[src/rtl/pipe_stage_skid.sv]
// Pipeline stage register with valid/ready handshake and a 2-entry skid buffer.
// The main register drives out_data directly. The skid register catches the one
// extra beat that can arrive while downstream stalls. in_ready and out_valid are
// decoded from the registered state only, so the ready path is never combinational
// through the stage. Saturating counters track stall and bubble cycles.
module pipe_stage_skid #(
    parameter int unsigned      WIDTH     = 64,
    parameter logic [WIDTH-1:0] NOP_VALUE = {WIDTH{1'b0}},
    parameter int unsigned      CNT_W     = 16
) (
    input  logic             CLK,
    input  logic             Reset,
    input  logic             Flush,
    input  logic             in_valid,
    output logic             in_ready,
    input  logic [WIDTH-1:0] in_data,
    output logic             out_valid,
    input  logic             out_ready,
    output logic [WIDTH-1:0] out_data,
    output logic [CNT_W-1:0] stall_cnt,
    output logic [CNT_W-1:0] bubble_cnt
);

    typedef enum logic [1:0] {
        StEmpty = 2'd0,
        StOne   = 2'd1,
        StTwo   = 2'd2
    } state_e;

    localparam logic [CNT_W-1:0] CntMax = {CNT_W{1'b1}};

    state_e           state_q;
    logic [WIDTH-1:0] main_q;
    logic [WIDTH-1:0] skid_q;

    // Handshake flags come straight from the state register.
    assign in_ready  = (state_q != StTwo);
    assign out_valid = (state_q != StEmpty);
    // main_q is forced to NOP_VALUE whenever it stops holding a valid entry.
    assign out_data  = main_q;

    // Occupancy FSM and payload registers; Reset and Flush both empty the stage.
    always_ff @(posedge CLK) begin
        if (Reset || Flush) begin
            state_q <= StEmpty;
            main_q  <= NOP_VALUE;
            skid_q  <= NOP_VALUE;
        end else begin
            unique case (state_q)
                StEmpty: begin
                    if (in_valid) begin
                        main_q  <= in_data;
                        state_q <= StOne;
                    end
                end
                StOne: begin
                    if (out_ready) begin
                        if (in_valid) begin
                            // Pass-through at full throughput.
                            main_q <= in_data;
                        end else begin
                            main_q  <= NOP_VALUE;
                            state_q <= StEmpty;
                        end
                    end else if (in_valid) begin
                        // Downstream stalled: park the new beat behind main.
                        skid_q  <= in_data;
                        state_q <= StTwo;
                    end
                end
                StTwo: begin
                    // in_ready is low here, so in_valid is ignored.
                    if (out_ready) begin
                        main_q  <= skid_q;
                        skid_q  <= NOP_VALUE;
                        state_q <= StOne;
                    end
                end
                default: begin
                    state_q <= StEmpty;
                    main_q  <= NOP_VALUE;
                    skid_q  <= NOP_VALUE;
                end
            endcase
        end
    end

    // Saturating performance counters, driven by pre-edge handshake levels.
    always_ff @(posedge CLK) begin
        if (Reset) begin
            stall_cnt  <= '0;
            bubble_cnt <= '0;
        end else begin
            if (out_valid && !out_ready && (stall_cnt != CntMax)) begin
                stall_cnt <= stall_cnt + 1'b1;
            end
            if (!out_valid && out_ready && (bubble_cnt != CntMax)) begin
                bubble_cnt <= bubble_cnt + 1'b1;
            end
        end
    end

endmodule

[config.mk]
export PLATFORM = asap7
export DESIGN_NAME = pipe_stage_skid
export DESIGN_NICKNAME = d
export VERILOG_FILES = /design/src/rtl/pipe_stage_skid.sv
export SDC_FILE = /design/constraint.sdc
export NUM_CORES = 1
export LEC_CHECK = 0
export ABC_AREA = 1
export ABC_CLOCK_PERIOD_IN_PS = 297
export BUFFER_PORTS_ARGS = -buffer_cell BUFx2_ASAP7_75t_R
export CORE_ASPECT_RATIO = 2
export CORE_MARGIN = 1
export CORE_UTILIZATION = 50
export CORNER = TC
export CTS_CLUSTER_SIZE = 28
export DETAILED_ROUTE_END_ITERATION = 8
export PLACE_DENSITY = 0.73
export RECOVER_POWER = 50
export SYNTH_ARGS = -nofsm -noshare
export SYNTH_HDL_FRONTEND = slang
export SYNTH_SLANG_ARGS = --single-unit
[constraint.sdc]
# times in ps, capacitances in fF
create_clock -name CLK -period 297 [get_ports CLK]
set_input_delay 29.7 -clock CLK [delete_from_list [all_inputs] [get_ports CLK]]
set_output_delay 29.7 -clock CLK [all_outputs]
set_load 5 [all_outputs]
==> results of run 1 <==
-- cell type report --
type / instances / share of cell area
sequential: 162 / 0.287
timing repair buffer: 309 / 0.152
inverter: 175 / 0.0477
multi-input combinational: 682 / 0.434
clock inverter: 3 / 0.00160
clock buffer: 29 / 0.0467
tap: 170 / 0.0302
-- cell usage after synthesis (13+ instances only) --
master / count
AND2x2: 13
AND3x1: 30
AO21x1: 85
AOI21x1: 144
AOI22x1: 35
BUFx2: 53
DFFHQNx1: 162
INVx1: 167
NAND2x1: 134
NOR2x1: 75
OA21x2: 37
OAI21x1: 77
-- kinds of logic after synthesis --
| group | Yosys count | share of synthesized area |
|---|---|---|
| AO/OA/AOI/OAI | 401 | 0.338 |
| AND/OR/NAND/NOR | 271 | 0.188 |
| buffers and inverters | 250 | 0.106 |
| flip-flops | 162 | 0.356 |
| XOR/XNOR | 10 | 0.0121 |
-- power groups by stage --
| stage | Clock (mW) | Sequential (mW) | Combinational, mW |
|---|---|---|---|
| after floorplan | 0 | 0.714 | 0.233 |
| after global placement | 0 | 0.715 | 0.290 |
| after detailed placement | 0 | 0.715 | 0.292 |
| after CTS | 0.835 | 0.697 | 0.314 |
| after global routing | 0.854 | 0.697 | 0.330 |
| final | 0.826 | 0.697 | 0.316 |
-- state kept, by name, summed over array words and instances, names as in the netlist --
name / cells
state_q: 2
out_data: 64
stall_cnt: 16
skid_q: 64
bubble_cnt: 16
-- repair_timing --
action,CTS,global route
gates resized for setup,10,8
gates cloned,1,0
setup buffers,3,3
setup endpoints to repair,43,46
pin swaps,1,4
hold buffers,90,0
endpoints found under the hold margin,119,0
-- path summary, 6_finish.rpt --
check	startpoint	cells past startpoint	endpoint
hold reg to reg	skid_q[6]$_SDFFE_PP0P_	1	skid_q[6]$_SDFFE_PP0P_
setup / recovery	state_q[1]$_SDFFE_PP0P_	7	out_data[46]$_SDFFE_PP0P_
setup reg to reg	state_q[1]$_SDFFE_PP0P_	7	out_data[46]$_SDFFE_PP0P_
hold / removal	out_ready	3	bubble_cnt[15]$_SDFFE_PP0P_
-- routing by layer --
metal,vias up,GRT usage
M1,4060,-
M2,5387,0.238
M3,545,0.204
M4,71,0.0352
M5,0,0.0257
M6,0,0
M7,-,0
-- worst max-delay path, stage by stage, from the launching register on --
cell	delay [ps]
DFFHQNx2	63
BUFx6f	25
BUFx6f	22
AND3x2	37
NOR2x2	21
BUFx24	36
OAI21x1	31
AOI21x1	13
-- metrics by stage --
step	setup slack, ps	instance area (um2)	instances
3_3_place_gp	-6.14	149	1401
3_5_place_dp	-14.4	149	1401
2_1_floorplan	24.7	133	1094
5_1_grt	-3.52	164	1530
6_report	4.46	164	1530
4_1_cts	2.67	164	1527
==> metrics, run 1 <==
Critical Path AT 359 ps; Final TNS setup 0 ps; CP Data Required Time 364 ps; CTS Root Cell BUFx8; row count 85; final WL 2.75 mm; final setup fails 0; Post-Syn Area 133 um2; Area contributors post-synth DFFHQNx1, AOI21x1, NAND2x1; initial core utilization 0.505; Net Switching 0.484 mW; Synth async-reset ratio 0; proportion of synthesized chip area in sequential cells 0.356; total grt overflow 0; insertion delay to the later sink of the worst-skew pair 78 ps; CP Launch Type flip-flop; share of layout cells above drive strength 1 0.318; GRT Util Overall 0.103; CTS H-tree depth 4; synth warn 1; CTS tree done; port bufs 166; main flop type after synthesis DFFHQNx1; DP HPWL 1.95 mm; die span in y 25.0 um; die area 338 um2; Combinational Power Share 0.172; M3 Wirelength 1.33 mm; Yosys cell types 28; Sequential Power Share 0.379; drt initial violations 187; largest net degree at the start of global routing 68; TritonRoute pass-1 iters 3; HP Class in -> reg; WL/cell 1.80 um; cell taking the most area after synthesis DFFHQNx1; crit end category flip-flop; Max IR drop VDD 6.48 mV; skew final 5.98 ps; vias in the first global route 9454; Reg2Reg Setup Slack 4 ps; Pwr Density 11200 mW/mm2; Num CTS Buffers 17; RSZ-0062 raised after global routing true; ANT nets after route 0; Net Count, Synth 1163; Switching Fraction 0.263; ratio of final minimum period to clock period 0.985; clock buffer depth 2; area delta synth->final 23.9%; WL M4 286 um; # clock sinks 162; crit path kind reg -> reg; drt via density 6.58; most frequent cells in the layout BUFx2, INVx1, DFFHQNx1; clock share of power 0.449; P_int 1.35 mW; Design Power 1.84 mW; nets 1416; Avg Inst Size Synth 0.121 um2; register area 47.3 um2; Hold Fails Final Rpt 0; drt drc 0; commonest non-fill, non-tap cell in the layout BUFx2; GPL Wtd Cong 0.522; Antenna Cells 0; top-area cell type share of the netlist area 0.356; status complete, no violations; shortest period the worst path allows 293 ps; Leakage 144 nW; first-pass GRT wire length 4.52 mm; max-slew violations 0; flops & latches, synth 162; Core Util, Final 0.626; Worst-Margin Slew 121 ps; Die Width 13.5 um; Hold WS 3.33 ps; FILL cells 1326; M2 wire length 1.07 mm; highest metal used M5; vias 10100; Cells after Synth 1094; clock transition at the registers of the reported paths 13 ps; Fmax 3.42 GHz; # IOs 167; max-cap violations 0; Max-slew headroom 0.621; area of the multi-input gates 71.4 um2; crit-path max FO 51; CORE AREA 263 um2
Note: power is estimated with default switching activity, not from simulation.
==> inputs of run 2 (changes only) <==
--- a/config.mk
+++ b/config.mk
@@ -6,7 +6,7 @@
 export NUM_CORES = 1
 export LEC_CHECK = 0
 export ABC_AREA = 1
-export ABC_CLOCK_PERIOD_IN_PS = 297
+export ABC_CLOCK_PERIOD_IN_PS = 259
 export BUFFER_PORTS_ARGS = -buffer_cell BUFx2_ASAP7_75t_R
 export CORE_ASPECT_RATIO = 2
 export CORE_MARGIN = 1
@@ -14,7 +14,7 @@
 export CORNER = TC
 export CTS_CLUSTER_SIZE = 28
 export DETAILED_ROUTE_END_ITERATION = 8
-export PLACE_DENSITY = 0.73
+export PLACE_DENSITY = 0.76
 export RECOVER_POWER = 50
 export SYNTH_ARGS = -nofsm -noshare
 export SYNTH_HDL_FRONTEND = slang
==> constraint.sdc (replaced) <==
# times in ps, capacitances in fF
create_clock -name CLK -period 259 [get_ports CLK]
set_input_delay 25.9 -clock CLK [delete_from_list [all_inputs] [get_ports CLK]]
set_output_delay 25.9 -clock CLK [all_outputs]
set_load 5 [all_outputs]
==> metrics, run 2 (synthesized netlist as in run 1, its figures left out) <==
final setup fails 157 (+157); drt drc 0 (unchanged); fin cells 1636 (+6.9%); status complete, but fails checks; vias 11000 (+9.6%); port bufs 166 (unchanged); largest net degree at the start of global routing 61 (-10%); CP peak stage delay 56 ps (-7 ps); CORE AREA 263 um2 (unchanged); Hold Fails Final Rpt 0 (unchanged); failing checks negative setup slack; # IOs 167 (unchanged); CTS tree done; vias in the first global route 10400 (+9.8%); die area 338 um2 (unchanged); Inst Count DP 1441 (+2.9%); M3 Wirelength 1.69 mm (+27%); row count 85 (unchanged); Max-slew headroom 0.538 (-0.0835); drt via density 6.74 (+2.5%); most frequent cells in the layout BUFx2, INVx1, DFFHQNx1; worst path bufs/invs 5 (+2); RSZ-0062 raised after global routing true; commonest non-fill, non-tap cell in the layout BUFx2; clock buffer depth 2 (unchanged); max-cap violations 0 (unchanged); Pwr Density 12000 mW/mm2 (+6.9%); Critical Path AT 344 ps (-15 ps); shortest period the worst path allows 284 ps (-8.94 ps); WL/cell 2.00 um (+11%); M2 wire length 1.14 mm (+6.7%); # clock sinks 162 (unchanged); clock transition at the registers of the reported paths 13 ps (about the same); Hold WS 5.89 ps (+2.56 ps); TritonRoute pass-1 iters 5 (+2); Die Width 13.5 um (unchanged); drt initial violations 165 (-12%); CP Data Required Time 319 ps (-45 ps); nets 1525 (+7.7%); die span in y 25.0 um (unchanged); total grt overflow 0 (unchanged); CTS Root Cell BUFx8; area delta synth->final 37.6%; crit-path max FO 19 (-63%); Num CTS Buffers 17 (unchanged); ANT nets after route 0 (unchanged); CP Launch Type flip-flop; Worst-Margin Slew 148 ps (+26.7 ps); final WL 3.27 mm (+19%); ratio of final minimum period to clock period 1.09 (+0.110); setup slack at placement -30.5 ps (-16.1 ps); max-slew violations 0 (unchanged); HP Class in -> reg; WL M4 363 um (+27%); crit path kind reg -> reg; cell breakdown of the critical path BUFx3 > BUFx6f > AND2x4 > INVx3 > OAI21x1 > NOR2x2 > BUFx6f > BUFx12f > OAI21x1 > AOI21x1; setup ws final -24.6 ps (-29.1 ps); FILL cells 1195 (-9.9%); Antenna Cells 0 (unchanged); GPL Wtd Cong 0.538 (+2.9%); share of layout cells above drive strength 1 0.389 (+0.0712); GRT Util Overall 0.117 (+0.0138); skew final 6.76 ps (+0.777 ps); initial core utilization 0.505 (unchanged); first-pass GRT wire length 5.06 mm (+12%); Leakage 179 nW (+25%); DP HPWL 2.04 mm (+4.9%); CP delay by family, top buffers and inverters; CTS H-tree depth 4 (unchanged); crit end category flip-flop; Max IR drop VDD 5.10 mV (-21%); Fmax 3.53 GHz (+3.2%); insertion delay to the later sink of the worst-skew pair 79 ps (about the same); CP max-delay cell DFFHQNx1
## run 2: stage by stage
step | power [mW] | cell area [um2] | utilization | setup TNS, ps
global placement | 1.17 | 153 | 0.583 | -774
floorplan | 1.10 | 134 | - | -463
CTS | 2.16 | 177 | 0.673 | -1068
finish | 2.18 | 183 | 0.695 | -1688
global route | 2.23 | 183 | 0.695 | -2657
detailed placement | 1.17 | 153 | 0.583 | -1325
## run 2: per-layer routing
layer | track usage | share of wire | vias up
M1 | - | - | 4275
M6 | 0 | 0 | 0
M5 | 0.0263 | 0.022 | 0
M4 | 0.0367 | 0.11 | 80
M2 | 0.253 | 0.35 | 5934
M3 | 0.250 | 0.52 | 745
M7 | 0 | 0 | -
## run 2: worst paths after layout
| kind | startpoint | endpoint | slack, ps | cells after the start |
|---|---|---|---|---|
| setup / recovery | state_q[0]$_SDFFE_PP0P_ | out_data[35]$_SDFFE_PP0P_ | -25 | 10 |
| hold / removal | in_data[10] | skid_q[10]$_SDFFE_PP0P_ | 6 | 4 |
| setup reg to reg | state_q[0]$_SDFFE_PP0P_ | out_data[35]$_SDFFE_PP0P_ | -25 | 10 |
| hold reg to reg | skid_q[33]$_SDFFE_PP0P_ | skid_q[33]$_SDFFE_PP0P_ | 53 | 1 |
## run 2: layout make-up
cell class / instances / area, um2 / share of cell area
clock buffers: 25 / 7.33 / 0.0402
clock inverters: 4 / 0.350 / 0.00192
inverters: 175 / 8.06 / 0.0442
repair buffers: 418 / 41.1 / 0.225
multi-input cells: 682 / 73.5 / 0.403
flip-flops and latches: 162 / 47.3 / 0.259
well taps: 170 / 4.96 / 0.0271
## run 2: timing repair
action                                 4_1_cts  5_1_grt
gates resized for setup                    103       35
setup buffers                               21       29
hold buffers                                86        6
cloned                                      19        6
setup endpoints to repair                  143      158
pin swaps                                   42       26
endpoints found under the hold margin      123        6
## run 2: power breakdown
part / leakage (nW) / switching [mW] / internal [mW]
logic: 131 / 0.247 / 0.208
registers: 36.0 / 0.0151 / 0.784
clock network: 11.9 / 0.323 / 0.608
total: 179 / 0.585 / 1.60
## run 2: worst register-to-register path, delay by kind of cell, from the launching register on
| kind | cells | stage delay (ps) |
|---|---|---|
| AOI/OAI and AO/OA | 3 | 60 |
| buffers and inverters | 5 | 111 |
| DFF | 1 | 56 |
| and+or+nand+nor | 2 | 40 |
==> inputs of run 3 (changes only) <==
--- a/config.mk
+++ b/config.mk
@@ -14,8 +14,10 @@
 export CORNER = TC
 export CTS_CLUSTER_SIZE = 28
 export DETAILED_ROUTE_END_ITERATION = 8
+export GPL_TIMING_DRIVEN = 0
 export PLACE_DENSITY = 0.76
 export RECOVER_POWER = 50
 export SYNTH_ARGS = -nofsm -noshare
 export SYNTH_HDL_FRONTEND = slang
 export SYNTH_SLANG_ARGS = --single-unit
+export TNS_END_PERCENT = 20
==> constraint.sdc (replaced) <==
# times in ps, capacitances in fF
create_clock -name CLK -period 259 [get_ports CLK]
set_input_delay 25.9 -clock CLK [delete_from_list [all_inputs] [get_ports CLK]]
set_output_delay 25.9 -clock CLK [all_outputs]
set_load 1 [all_outputs]
==> metrics, run 3 (synthesized netlist as in run 1, its figures left out) <==
Antenna Cells 0 (unchanged); GRT Util Overall 0.117 (+0.000567); ANT nets after route 0 (unchanged); GPL Wtd Cong 0.539 (+0.32%); setup ws final -5.72 ps (+18.9 ps); largest net degree at the start of global routing 20 (-67%); Net Switching 0.569 mW (-2.7%); Reg2Reg Setup Slack -6 ps (+19 ps); Max IR drop VDD 7.15 mV (+40%); Fmax 3.78 GHz (+7.1%); most frequent cells in the layout BUFx2, INVx1, DFFHQNx1; R2R cell count 7 (-3); Die Width 13.5 um (unchanged); die span in y 25.0 um (unchanged); crit path kind reg -> reg; Max-slew headroom 0.748 (+0.210); drt via density 6.62 (-1.8%); HP Class in -> reg; skew final 7.70 ps (+0.941 ps); Design Power 2.15 mW (-1.7%); CTS Root Cell BUFx8; WL M4 395 um (+8.8%); total grt overflow 0 (unchanged); Hold Fails Final Rpt 0 (unchanged); nets 1486 (-2.6%); cell breakdown of the critical path INVx2 > AO21x1 > NAND2x2 > INVx2 > BUFx3 > AO21x1 > AOI21x1; crit-path max FO 10 (-9); WL/cell 2.03 um (+1.6%); drt initial violations 190 (+15%); Combinational Power Share 0.176 (-0.032); first-pass GRT wire length 5.00 mm (-1.2%); Switching Fraction 0.265 (-0.00268); port bufs 163 (-1.8%); clock buffer depth 2 (unchanged); M3 Wirelength 1.63 mm (-3.4%); area of the multi-input gates 71.9 um2 (-2.2%); drt drc 0 (unchanged); CP Data Required Time 322 ps (+2 ps); hold path depth 4 (unchanged); crit end category flip-flop; clock share of power 0.452 (+0.026); CP peak stage delay 74 ps (+18 ps); failing checks negative setup slack; CTS tree done; # IOs 167 (unchanged); vias in the first global route 10000 (-3.3%); Leakage 154 nW (-14%); CP max-delay cell DFFHQNx2; ratio of final minimum period to clock period 1.02 (-0.0729); max-cap violations 0 (unchanged); RSZ-0062 raised after global routing true; CORE AREA 263 um2 (unchanged); insertion delay to the later sink of the worst-skew pair 82 ps (+3 ps); M2 wire length 1.15 mm (+1.1%); status complete, but fails checks; TritonRoute pass-1 iters 4 (-1); row count 85 (unchanged); FILL cells 1316 (+10%); CTS H-tree depth 4 (unchanged); DP HPWL 2.31 mm (+13%); Sequential Power Share 0.372 (+0.006); max-slew violations 0 (unchanged); Worst-Margin Slew 80.6 ps (-67.3 ps); area delta synth->final 30.1%; r2r endpoint skid_q[61]$_SDFFE_PP0P_; vias 10600 (-4.0%); Num CTS Buffers 17 (unchanged); setup slack at placement -42.1 ps (-11.6 ps); shortest period the worst path allows 265 ps (-18.9 ps); initial core utilization 0.505 (unchanged); Critical Path AT 327 ps (-17 ps); final setup fails 54 (-66%); FF-to-FF Start state_q[1]$_SDFFE_PP0P_; final WL 3.25 mm (-0.61%); min-delay src in_data[21]; commonest non-fill, non-tap cell in the layout BUFx2; worst hold endpoint skid_q[21]$_SDFFE_PP0P_; CP Launch Type flip-flop; # clock sinks 162 (unchanged); register area 47.3 um2 (unchanged); Pwr Density 12400 mW/mm2 (+4.0%); P_int 1.58 mW (-1.3%); clock transition at the registers of the reported paths 14 ps (about the same); die area 338 um2 (unchanged); share of layout cells above drive strength 1 0.356 (-0.0329)
## run 3: area by class of cell
type                       instances  area share
tap                              170      0.0287
sequential                       162       0.274
timing repair buffer             305       0.139
inverter                         175      0.0459
clock buffer                      23      0.0419
multi-input combinational        682       0.416
buffer                            74      0.0468
clock inverter                     9     0.00760
## run 3: worst max-delay path by stage
stage                                 start                   endpoint  slack, ps  cells after the start
floorplan           state_q[0]$_SDFFE_PP0P_  out_data[10]$_SDFFE_PP0P_        -10                      9
global placement    state_q[1]$_SDFFE_PP0P_    skid_q[35]$_SDFFE_PP0P_        -37                      6
detailed placement  state_q[1]$_SDFFE_PP0P_    skid_q[62]$_SDFFE_PP0P_        -42                      6
CTS                 state_q[1]$_SDFFE_PP0P_  out_data[28]$_SDFFE_PP0P_         -8                      8
global route        state_q[1]$_SDFFE_PP0P_  out_data[39]$_SDFFE_PP0P_        -11                      8
finish              state_q[1]$_SDFFE_PP0P_    skid_q[61]$_SDFFE_PP0P_         -6                      7
## run 3: layer usage
layer,share of wire,vias up,track usage
M6,0,0,0
M4,0.12,65,0.0420
M3,0.50,656,0.245
M7,0,-,0
M5,0.020,0,0.0217
M1,-,4200,-
M2,0.36,5671,0.262
## run 3: what timing repair did
item,in CTS,in global routing
hold endpoints to repair,131,1
setup endpoints to repair,142,109
pin swaps,12,16
setup buffers,19,10
cloned,2,5
resized for setup,33,37
hold buffers,105,1
## run 3: worst max-delay path: cells and delay by family (launching register included)
kind,cells,cell delay [ps]
DFF,1,74
and+or+nand+nor,1,27
buffers and inverters,3,69
AOI/OAI and AO/OA,3,77
## run 3: stage by stage
step	hold WS, ps	area (um2)	TNS, ps	instances	utilization
6_report	2.56	173	-117	1600	0.657
5_1_grt	0.624	173	-727	1600	0.657
4_1_cts	0.0560	170	-172	1584	0.646
3_5_place_dp	52.9	150	-3357	1427	0.573
3_3_place_gp	52.4	150	-2922	1427	0.573
2_1_floorplan	36.8	134	-642	1094	-
## run 3: power by group through the flow
stage | Clock, mW | Sequential, mW | Combinational, mW
after floorplan | 0 | 0.818 | 0.245
after global placement | 0 | 0.819 | 0.320
after detailed placement | 0 | 0.820 | 0.322
after CTS | 0.976 | 0.799 | 0.364
after global routing | 0.998 | 0.799 | 0.395
final | 0.970 | 0.799 | 0.379
